### config.mk
export PLATFORM = asap7
export DESIGN_NAME = fft_stage_ctrl
export DESIGN_NICKNAME = d
export VERILOG_FILES = /design/src/rtl/fft_stage_ctrl.sv
export SDC_FILE = /design/constraint.sdc
export NUM_CORES = 1
export LEC_CHECK = 0
export BUFFER_PORTS_ARGS = -buffer_cell BUFx2_ASAP7_75t_R
export CAP_MARGIN = 10
export CORE_MARGIN = 2.5
export CORE_UTILIZATION = 50
export CORNER = TC
export CTS_CLUSTER_DIAMETER = 10
export CTS_CLUSTER_SIZE = 25
export DETAILED_ROUTE_END_ITERATION = 16
export HOLD_SLACK_MARGIN = 3.0
export PLACE_DENSITY = 0.75
export SLEW_MARGIN = 20
export SYNTH_ARGS = -nofsm -noshare
export SYNTH_HDL_FRONTEND = slang
export SYNTH_SLANG_ARGS = --single-unit
### constraint.sdc
# times in ps, capacitances in fF
create_clock -name clk -period 260 [get_ports clk]
set_input_delay 0 -clock clk [delete_from_list [all_inputs] [get_ports clk]]
set_output_delay 0 -clock clk [all_outputs]
set_load 2 [all_outputs]
### src/rtl/fft_stage_ctrl.sv
// rtl/fft_stage_ctrl.sv - in-place radix-2 DIT FFT address sequencer
// Issues butterfly read/twiddle addresses per stage and the delayed write-back addresses.
module fft_stage_ctrl #(
  parameter int LOG2N  = 4,
  parameter int RD_LAT = 1,
  parameter int BF_LAT = 1,
  localparam int D     = RD_LAT + BF_LAT,
  localparam int SW    = ($clog2(LOG2N) < 1) ? 1 : $clog2(LOG2N)
) (
  input  logic             clk,
  input  logic             rst,
  input  logic             start,
  output logic             busy,
  output logic             done,
  output logic [SW-1:0]    stage,
  output logic             rd_en,
  output logic [LOG2N-1:0] rd_addr_a,
  output logic [LOG2N-1:0] rd_addr_b,
  output logic [LOG2N-2:0] tw_addr,
  output logic             wr_en,
  output logic [LOG2N-1:0] wr_addr_a,
  output logic [LOG2N-1:0] wr_addr_b
);

  localparam int KW = LOG2N - 1;
  localparam int DW = $clog2(D + 1);

  typedef enum logic [1:0] {IDLE, RUN, DRAIN, DONE} state_t;

  state_t           state_q, state_d;
  logic [SW-1:0]    s_q, s_d;
  logic [KW-1:0]    k_q, k_d;
  logic [DW-1:0]    dcnt_q, dcnt_d;
  logic             rd_en_q, rd_en_d;
  logic [LOG2N-1:0] a_q, b_q;
  logic [LOG2N-2:0] tw_q;

  logic             wr_en_pipe [D];
  logic [LOG2N-1:0] wa_pipe    [D];
  logic [LOG2N-1:0] wb_pipe    [D];

  // Operand A is k with a zero bit inserted at position s; B sets that bit.
  function automatic logic [LOG2N-1:0] addr_a(input logic [SW-1:0] s, input logic [KW-1:0] k);
    logic [LOG2N-1:0] kk;
    logic [LOG2N-1:0] m;
    kk = {1'b0, k};
    m  = (LOG2N'(1) << s) - LOG2N'(1);
    return (((kk >> s) << 1) << s) | (kk & m);
  endfunction

  function automatic logic [LOG2N-1:0] addr_b(input logic [SW-1:0] s, input logic [KW-1:0] k);
    return addr_a(s, k) | (LOG2N'(1) << s);
  endfunction

  function automatic logic [LOG2N-2:0] tw_idx(input logic [SW-1:0] s, input logic [KW-1:0] k);
    logic [LOG2N-1:0] kk;
    logic [LOG2N-1:0] t;
    int               sh;
    kk = {1'b0, k};
    sh = LOG2N - 1 - int'(s);
    t  = (kk & ((LOG2N'(1) << s) - LOG2N'(1))) << sh;
    return t[LOG2N-2:0];
  endfunction

  always_comb begin
    state_d = state_q;
    s_d     = s_q;
    k_d     = k_q;
    dcnt_d  = dcnt_q;
    rd_en_d = 1'b0;
    case (state_q)
      IDLE: begin
        if (start) begin
          state_d = RUN;
          s_d     = '0;
          k_d     = '0;
          rd_en_d = 1'b1;
        end
      end
      RUN: begin
        if (k_q == '1) begin
          state_d = DRAIN;
          dcnt_d  = DW'(D);
        end else begin
          k_d     = k_q + KW'(1);
          rd_en_d = 1'b1;
        end
      end
      DRAIN: begin
        if (dcnt_q == DW'(1)) begin
          if (s_q == SW'(LOG2N - 1)) begin
            state_d = DONE;
          end else begin
            state_d = RUN;
            s_d     = s_q + SW'(1);
            k_d     = '0;
            rd_en_d = 1'b1;
          end
        end else begin
          dcnt_d = dcnt_q - DW'(1);
        end
      end
      DONE: state_d = IDLE;
      default: state_d = IDLE;
    endcase
  end

  always_ff @(posedge clk or posedge rst) begin
    if (rst) begin
      state_q <= IDLE;
      s_q     <= '0;
      k_q     <= '0;
      dcnt_q  <= '0;
      rd_en_q <= 1'b0;
      a_q     <= '0;
      b_q     <= '0;
      tw_q    <= '0;
    end else begin
      state_q <= state_d;
      s_q     <= s_d;
      k_q     <= k_d;
      dcnt_q  <= dcnt_d;
      rd_en_q <= rd_en_d;
      // addresses only move on a read issue, so they hold through drain
      if (rd_en_d) begin
        a_q  <= addr_a(s_d, k_d);
        b_q  <= addr_b(s_d, k_d);
        tw_q <= tw_idx(s_d, k_d);
      end
    end
  end

  always_ff @(posedge clk or posedge rst) begin
    if (rst) begin
      for (int i = 0; i < D; i++) begin
        wr_en_pipe[i] <= 1'b0;
        wa_pipe[i]    <= '0;
        wb_pipe[i]    <= '0;
      end
    end else begin
      wr_en_pipe[0] <= rd_en_q;
      wa_pipe[0]    <= a_q;
      wb_pipe[0]    <= b_q;
      for (int i = 1; i < D; i++) begin
        wr_en_pipe[i] <= wr_en_pipe[i-1];
        wa_pipe[i]    <= wa_pipe[i-1];
        wb_pipe[i]    <= wb_pipe[i-1];
      end
    end
  end

  assign busy      = (state_q != IDLE);
  assign done      = (state_q == DONE);
  assign stage     = s_q;
  assign rd_en     = rd_en_q;
  assign rd_addr_a = a_q;
  assign rd_addr_b = b_q;
  assign tw_addr   = tw_q;
  assign wr_en     = wr_en_pipe[D-1];
  assign wr_addr_a = wa_pipe[D-1];
  assign wr_addr_b = wb_pipe[D-1];

endmodule

==> results.yml, run 1 <==
outcome:
  outcome: "complete, but fails checks"
  violations: "negative setup slack"
sta:
  finalHoldViolations: 0
  fmax_mhz: 3490
  hold-worst-slack_ps: 10.6
  finClkSkew_ps: 4.93
  finalCritPeriodShare_pct: 110
  rsz0062_at_grt: "yes"
  fin_crit_ps: 287
  tightest_slew_ps: 119
  finalSetupViolations: 11
  fin_ws_ps: -26.7
  max-slew-margin-rel_pct: 62.7
  drv_slew: 0
floorplan:
  die_area_um2: 146
  pin_count: 28
  num_rows: 25
  die_h_um: 12.1
  die_w_um: 12.1
  start_util_pct: 53.2
  coreArea_um2: 47.4
yosys:
  ys_seq_area_share_pct: 58.6
  synthTopCellsByArea: "DFFASRHQNx1, INVx1, BUFx2, OR4x1, OR3x1"
  syn_avg_cell_area_um2: 0.154
  syn_area_um2: 25.2
  synthXorXnorAreaFrac_pct: 0
  yosysWarningCount: 1
  yosys.area.top_type: "DFFASRHQNx1"
  netlist.area_leader.share_pct: 58.6
  ys_types: 34
  synth_comb_area_leader: "simple AND/OR/NAND/NOR gates"
  synth-simple-area-share_pct: 16.2
  ys_ff_latch: 39
  syn_inst: 164
  synth_adder_area_share_pct: 0
  synth_compound_area_share_pct: 13.2
grt:
  grt_max_degree: 40
  grtUsageTotal_pct: 4.10
  overflow: 0
  grt_pass1_wl_um: 783
  grt_pass1_vias: 1626
placed_design:
  io_buffers: 27
  dpl.hpwl_um: 368
  place.gp.congestion: 0.510
critical_path:
  r2r_end: "rd_addr_a[2]$_DFFE_PP0P_"
  crit_fanout: 7
  end_kind: "flip-flop"
  crit_path_end: "rd_addr_a[2]$_DFFE_PP0P_"
  cp.required_ps: 295
  startpoint_type: "flip-flop"
  r2r_slack_ps: -27
  worstSetupPathType: "flip-flop to flip-flop"
  cp.arrival_ps: 322
  r2r_cells: 6
  r2r-start: "state_q[1]$_DFFE_PP0P_"
  crit_path_start: "state_q[1]$_DFFE_PP0P_"
layout:
  drive_gt1_share_pct: 38.8
  n_antenna_cell: 0
  fillCellCount: 246
  layout_common_cells: "DFFASRHQNx1, TIEHIx1, INVx1"
  syn_to_final_growth_pct: 33.9
  fin_nets: 262
routing:
  drc: 0
  dr.pass1.iters: 4
  routedWlPerCell_um: 1.54
  drt-vias-per-instance: 5.59
  drt.antenna.violating_nets: 0
  first_iter_violations: 67
  route.vias.total: 1732
  wl_um: 478
clocking:
  htreeDepth: 2
  cts.sink_count: 39
  cts_buffer_depth: 2
  numCtsBuffers: 5
  cts_tree: "built"
  clk_pin_slew_ps: 35
  clk_latency_ps: 54
  root_buffer: "BUFx2"
job:
  drv_cap: 0
power:
  power_w: 0.000824
  power_density_nw_per_um2: 24400
  p_leak_nw: 24.2
  vdd_drop_max_mv: 5.21
hold_path:
  hold_path.class: "input pin to async pin"
layer usage:
layer  routed length [µm]  part of all wire [%]  track usage [%]
M3                    233                    49             7.87
M7                      0                     0                0
M2                    173                    36             8.73
M4                     57                    12             2.31
M5                     13                   2.7             1.10
M6                      0                     0                0
Yosys cell counts, drive strengths merged:
cell type	number
INV	43
DFFASRHQN	39
BUF	13
AND3	6
OR3	6
OR4	6
AND2	5
AND4	5
NAND2	5
OA21	4
OAI21	4
AO32	3
NOR2	3
OA211	3
OA22	3
OR2	3
AO21	2
AO221	2
AOI21	2
AND5	1
AO22	1
AOI211	1
AOI22	1
NOR3	1
OAI22	1
TIEHI	1
power by group:
group / internal (W) / total [W] / switching [W]
sequential: 0.000249 / 0.000279 / 0.0000299
combinational: 0.000226 / 0.000438 / 0.000211
clock: 0.0000500 / 0.000107 / 0.0000570
total: 0.000525 / 0.000824 / 0.000298
critical path, stage by stage (launching register included):
cell,delay (ps)
DFFASRHQNx1,78
BUFx6f,30
OR4x1,37
OA22x2,34
OR4x1,38
OA211x2,37
AOI21x1,13
registers in the layout (all words and copies together), names as in the netlist:
| signal | cells |
|---|---|
| dcnt_q | 2 |
| k_q | 3 |
| rd_addr_a | 4 |
| rd_addr_b | 4 |
| rd_en | 1 |
| stage | 2 |
| state_q | 2 |
| tw_addr | 3 |
| wa_pipe | 4 |
| wb_pipe | 4 |
| wr_addr_a | 4 |
| wr_addr_b | 4 |
| wr_en | 1 |
| wr_en_pipe | 1 |
area by class of cell:
class                      instances  area (µm²)  share of cell area [%]
clock buffer                       7       0.744                    2.20
tie                               39        1.71                    5.05
timing repair buffer              63        5.31                    15.7
sequential                        39        14.8                    43.8
multi-input combinational         68        7.73                    22.9
inverter                          43        1.95                    5.79
clock inverter                     1      0.0729                   0.216
tap                               50        1.46                    4.32
repair_timing:
action                                 in CTS  in global routing
endpoints found under the hold margin      40                  0
setup buffers                               0                  4
resized for setup                           4                  5
pin swaps                                  10                  6
hold buffers                                3                  0
setup endpoints to repair                  11                 12
worst min-delay path by stage:
stage | start | to | slack [ps]
finish | rst | wr_addr_b[0]$_DFF_PP0_ | 11
global route | start | state_q[0]$_DFFE_PP0P_ | 9
CTS | start | state_q[0]$_DFFE_PP0P_ | 13
detailed placement | rst | dcnt_q[0]$_DFFE_PP0P_ | 44
global placement | rst | wr_addr_b[0]$_DFF_PP0_ | 45
floorplan | start | state_q[0]$_DFFE_PP0P_ | 39
kinds of logic (layout without fill, tap and decap cells):
group                  count (synthesis)  in the layout
AOI/OAI and AO/OA                     27             27
buffers and inverters                 56            114
DFF                                   39             39
other                                  1             39
and+or+nand+nor                       41             41
per-stage QoR:
step           setup TNS (ps)  cell area [µm²]  setup slack (ps)  utilization [%]  std cells
5_1_grt                  -214             33.8             -30.5             71.2        310
4_1_cts                  -139             33.3             -25.6             70.2        306
3_3_place_gp            -71.1             32.1             -17.1             67.7        295
6_report                 -148             33.8             -26.7             71.2        310
2_1_floorplan           -30.1             27.2             -21.3                -        202
3_5_place_dp             -111             32.1             -26.3             67.7        295
Note: power is estimated with default switching activity, not from simulation.
==> inputs of run 2 (changes only) <==
- CORE_UTILIZATION: 50 -> 51
- PLACE_DENSITY: 0.75 -> 0.77
==> run 2 against run 1 <==
  * The flow still finishes with violations (negative setup slack)
  * Highest routed layer unchanged
  * Flip-flop and latch count is the same
  * Worst setup slack gained 10 ps
  * Sequential power is essentially flat
  * Design area is essentially flat
  * Worst hold slack gained 2.1 ps
  * Global-route usage shrank 0.10 points
  * Largest power group unchanged
  * Combinational power shrank 7.8%
  * Non-clock buffer count shrank 1
  * Largest cell class unchanged
==> results.yml, run 2 (synthesis results as in run 1) <==
outcome:
  outcome: "complete, but fails checks"
  violations: "negative setup slack"
floorplan:
  pin_count: 28
  coreArea_um2: 47.0
  die_h_um: 12.0
  start_util_pct: 53.6
  die_w_um: 12.0
  num_rows: 25
  die_area_um2: 145
clocking:
  cts_buffer_depth: 2
  cts_tree: "built"
  cts.sink_count: 39
  htreeDepth: 2
  clk_pin_slew_ps: 36
  clk_latency_ps: 53
  numCtsBuffers: 5
  root_buffer: "BUFx2"
layout:
  final_common_cell: "INVx1"
  fin_nets: 262
  fillCellCount: 247
  drive_gt1_share_pct: 37.7
  layout_common_cells: "INVx1, DFFASRHQNx1, TIEHIx1"
  syn_to_final_growth_pct: 33.8
  n_antenna_cell: 0
routing:
  drt.antenna.violating_nets: 0
  route.vias.total: 1714
  drc: 0
  first_iter_violations: 73
  wl_m4_um: 48
  m2_length_um: 176
  drt-vias-per-instance: 5.53
  dr.pass1.iters: 3
  wl_um: 462
  wl_m3_um: 227
  routedWlPerCell_um: 1.49
critical_path:
  crit_chain: "INVx2 > OR4x1 > OA22x2 > OR4x1 > OA211x2 > AOI21x1"
  end_kind: "flip-flop"
  path_buf_inv: 1
  crit_family: "simple AND/OR/NAND/NOR gates"
  crit_top_cell: "OR4x1"
  crit_fanout: 7
  cp.arrival_ps: 312
  startpoint_type: "flip-flop"
  crit_path_top_delay_cell: "DFFASRHQNx1"
  critPathMaxStageDelay_ps: 72
  cp.required_ps: 296
  worstSetupPathType: "flip-flop to flip-flop"
sta:
  fin_tns_setup_ps: -88.0
  fin_ws_ps: -16.3
  tightest_slew_ps: 121
  max-slew-margin-rel_pct: 62.0
  finClkSkew_ps: 5.35
  finalSetupViolations: 10
  drv_slew: 0
  fin_crit_ps: 276
  finalHoldViolations: 0
  finalCritPeriodShare_pct: 106
  fmax_mhz: 3620
  rsz0062_at_grt: "yes"
placed_design:
  place.gp.congestion: 0.489
  dpl.hpwl_um: 345
  io_buffers: 27
grt:
  grt_pass1_vias: 1591
  grt_max_degree: 40
  grt_pass1_wl_um: 767
  grtUsageTotal_pct: 3.99
  overflow: 0
power:
  p_leak_nw: 24.9
  vdd_drop_max_mv: 4.81
  power_w: 0.000789
  power_density_nw_per_um2: 23400
job:
  drv_cap: 0
hold_path:
  hold_path.class: "input pin to async pin"
==> run 2: what timing repair did <==
| action | 4_1_cts | 5_1_grt |
|---|---|---|
| hold endpoints to repair | 41 | 0 |
| setup endpoints to repair | 11 | 11 |
| hold buffers | 3 | 0 |
| resized for setup | 11 | 1 |
| gates cloned | 0 | 1 |
| pin swaps | 9 | 7 |
| setup buffers | 4 | 3 |
==> run 2: area by class of cell <==
type | count | area [µm²] | share of cell area, %
sequential | 39 | 14.8 | 43.8
multi-input combinational | 68 | 7.77 | 23.0
timing repair buffer | 62 | 5.16 | 15.3
inverter | 43 | 2.00 | 5.92
tie | 39 | 1.71 | 5.06
tap | 50 | 1.46 | 4.32
clock buffer | 7 | 0.744 | 2.20
clock inverter | 1 | 0.0729 | 0.216
timing repair inverter | 1 | 0.0437 | 0.130
==> run 2: per-stage QoR <==
| step | area [µm²] | instances | hold WS, ps | setup WS (ps) | utilization [%] |
|---|---|---|---|---|---|
| 2_1_floorplan | 27.2 | 202 | 39.0 | -21.3 | - |
| 3_3_place_gp | 31.8 | 292 | 44.9 | -13.3 | 67.5 |
| 3_5_place_dp | 31.8 | 292 | 46.3 | -20.2 | 67.5 |
| 4_1_cts | 33.4 | 306 | 10.5 | -14.8 | 71.1 |
| 5_1_grt | 33.7 | 310 | 8.64 | -22.5 | 71.8 |
| 6_report | 33.7 | 310 | 12.7 | -16.3 | 71.8 |
==> run 2: power by group <==
part	leakage, nW	switching [W]	total [W]	internal (W)
clock network	0.964	0.0000575	0.000108	0.0000501
registers	6.70	0.0000292	0.000278	0.000249
logic	17.2	0.000205	0.000404	0.000199
total	24.9	0.000292	0.000789	0.000497
==> run 2: layer usage <==
| layer | share of wire [%] | up-vias | track usage (%) |
|---|---|---|---|
| M2 | 38 | 943 | 8.43 |
| M4 | 10 | 16 | 2.30 |
| M3 | 49 | 85 | 7.75 |
| M6 | 0 | 0 | 0 |
| M1 | - | 670 | - |
| M7 | 0 | - | 0 |
| M5 | 2.2 | 0 | 0.993 |
==> run 2: worst paths after layout <==
path / startpoint / endpoint / slack, ps / cells past startpoint
worst max register to register: state_q[0]$_DFFE_PP0P_ / rd_addr_a[2]$_DFFE_PP0P_ / -16 / 6
min in group clk: start / state_q[0]$_DFFE_PP0P_ / 13 / 4
max in group asynchronous: rst / stage[0]$_DFF_PP0_ / 207 / 5
worst max-delay path: state_q[0]$_DFFE_PP0P_ / rd_addr_a[2]$_DFFE_PP0P_ / -16 / 6
worst min-delay path: rst / rd_addr_a[0]$_DFFE_PP0P_ / 13 / 5
worst min register to register: wa_pipe[5]$_DFF_PP0_ / wr_addr_a[1]$_DFF_PP0_ / 39 / 1
==> run 2: worst register-to-register path: cells and delay by family, from the launching register on <==
| kind | cells | stage delay, ps |
|---|---|---|
| simple gates | 2 | 83 |
| compound gates | 3 | 82 |
| flops | 1 | 72 |
| buf+inv | 1 | 23 |
==> inputs of run 3 (changes only) <==
- SKIP_LAST_GASP: not set -> 1
==> run 3 against run 2 <==
  * The run still ends with negative setup slack unresolved
  * Die area is the same
  * Combinational power about the same
  * First-iteration DRC count fell by 25%
  * Worst setup slack improved by 1.1 ps
  * Final cell count up 0.32%
  * Non-clock buffer count is the same
  * Critical path depth is the same
  * Via count rose by 0.35%
  * Maximum frequency rose by 0.41%
  * Utilization shrank 0.12 points
  * Worst hold slack got worse by 0.48 ps
  * Critical endpoint unchanged
==> results.yml, run 3 (synthesis results as in run 1) <==
outcome:
  outcome: "complete, but fails checks"
  violations: "negative setup slack"
routing:
  m2_length_um: 175
  drt-vias-per-instance: 5.53
  drc: 0
  wl_um: 466
  routedWlPerCell_um: 1.50
  route.vias.total: 1720
  first_iter_violations: 55
  wl_m4_um: 52
  dr.pass1.iters: 2
  wl_m3_um: 228
  drt.antenna.violating_nets: 0
critical_path:
  cp.required_ps: 296
  cp.arrival_ps: 311
  r2r_end: "rd_addr_a[2]$_DFFE_PP0P_"
  worstSetupPathType: "flip-flop to flip-flop"
  r2r-start: "state_q[0]$_DFFE_PP0P_"
  startpoint_type: "flip-flop"
  crit_fanout: 7
  r2r_slack_ps: -15
  r2r_cells: 6
  end_kind: "flip-flop"
power:
  p_leak_nw: 24.4
  vdd_drop_max_mv: 4.83
  power_density_nw_per_um2: 23500
  clkPwrFrac_pct: 13.6
  power_w: 0.000790
  p_comb_share_pct: 51.2
  p_int_w: 0.000497
  seqPwrFrac_pct: 35.2
  p_sw_share_pct: 37.0
  p_sw_w: 0.000293
job:
  drv_cap: 0
sta:
  fmax_mhz: 3630
  max-slew-margin-rel_pct: 61.6
  finClkSkew_ps: 5.39
  tightest_slew_ps: 123
  finalCritPeriodShare_pct: 106
  fin_ws_ps: -15.2
  fin_crit_ps: 275
  rsz0062_at_grt: "yes"
  finalHoldViolations: 0
  drv_slew: 0
  finalSetupViolations: 10
layout:
  fin_nets: 263
  n_antenna_cell: 0
  layout_common_cells: "INVx1, DFFASRHQNx1, TIEHIx1"
  final_common_cell: "INVx1"
  syn_to_final_growth_pct: 33.6
  final_util_pct: 71.6
  drive_gt1_share_pct: 37.5
grt:
  overflow: 0
  grtUsageTotal_pct: 3.97
  grt_max_degree: 40
  grt_pass1_vias: 1589
  grt_pass1_wl_um: 763
clocking:
  htreeDepth: 2
  cts_buffer_depth: 2
  root_buffer: "BUFx2"
  numCtsBuffers: 5
  cts.sink_count: 39
  cts_tree: "built"
  clk_pin_slew_ps: 36
  clk_latency_ps: 53
floorplan:
  pin_count: 28
  num_rows: 25
  coreArea_um2: 47.0
  die_w_um: 12.0
  die_area_um2: 145
  die_h_um: 12.0
  start_util_pct: 53.6
placed_design:
  dpl.hpwl_um: 345
  io_buffers: 27
  place.gp.congestion: 0.489
hold_path:
  hold_path.class: "input pin to async pin"
-- run 3: cell count changes in the layout (fill, tap and decap cells not counted), sizes merged --
cell / before / now
NOR2: 3 / 4
-- run 3: cell type report --
class | count | area [µm²]
clock buffer | 7 | 0.744
clock inverter | 1 | 0.0729
fill | 247 | 13.3
inverter | 43 | 1.97
multi-input combinational | 69 | 7.86
sequential | 39 | 14.8
tap | 50 | 1.46
tie | 39 | 1.71
timing repair buffer | 62 | 5.04
timing repair inverter | 1 | 0.0437
-- run 3: worst max-delay path by stage --
stage | to | depth (start not counted) | slack (ps) | start
final | rd_addr_a[2]$_DFFE_PP0P_ | 6 | -15 | state_q[0]$_DFFE_PP0P_
after global routing | rd_addr_a[2]$_DFFE_PP0P_ | 6 | -23 | state_q[0]$_DFFE_PP0P_
after CTS | tw_addr[1]$_DFFE_PP0P_ | 7 | -15 | state_q[0]$_DFFE_PP0P_
after detailed placement | rd_addr_a[2]$_DFFE_PP0P_ | 6 | -20 | state_q[0]$_DFFE_PP0P_
after global placement | rd_addr_a[2]$_DFFE_PP0P_ | 6 | -13 | state_q[0]$_DFFE_PP0P_
after floorplan | rd_addr_a[2]$_DFFE_PP0P_ | 6 | -21 | state_q[0]$_DFFE_PP0P_
-- run 3: per-layer routing --
metal,global-route usage (%),share of wire (%),vias up
M7,0,0,-
M6,0,0,0
M5,0.993,2.1,0
M4,2.30,11,16
M3,7.71,49,95
M2,8.36,38,936
M1,-,-,673
-- run 3: what timing repair did --
action                                  CTS  global route
setup buffers                             4             3
pin swaps                                 8             4
hold buffers                              3             0
endpoints found under the hold margin    41             0
resized for setup                         6             1
gates cloned                              0             2
endpoints found under the setup margin   11            11
-- run 3: worst max-delay path, cell delays in order, from the launching register on --
cell and delay (ps):
DFFASRHQNx1 72, INVx2 22, OR4x1 46, OA22x2 29
OR4x1 37, OA211x2 37, AOI21x1 13
-- run 3: stage by stage --
stage	worst slack [ps]	hold WS [ps]	instances	area, µm²	TNS [ps]
2_1_floorplan	-21.3	39.0	202	27.2	-30.1
3_3_place_gp	-13.3	44.9	292	31.8	-73.8
3_5_place_dp	-20.2	46.3	292	31.8	-102
4_1_cts	-14.8	10.5	306	33.3	-98.1
5_1_grt	-23.4	8.64	311	33.7	-172
6_report	-15.2	12.3	311	33.7	-92.6
-- run 3: power groups by stage --
stage	logic, W	clock network [W]	registers, W
floorplan	0.000282	0	0.000285
global placement	0.000375	0	0.000286
detailed placement	0.000377	0	0.000287
CTS	0.000394	0.000110	0.000278
global route	0.000425	0.000116	0.000282
finish	0.000404	0.000108	0.000278
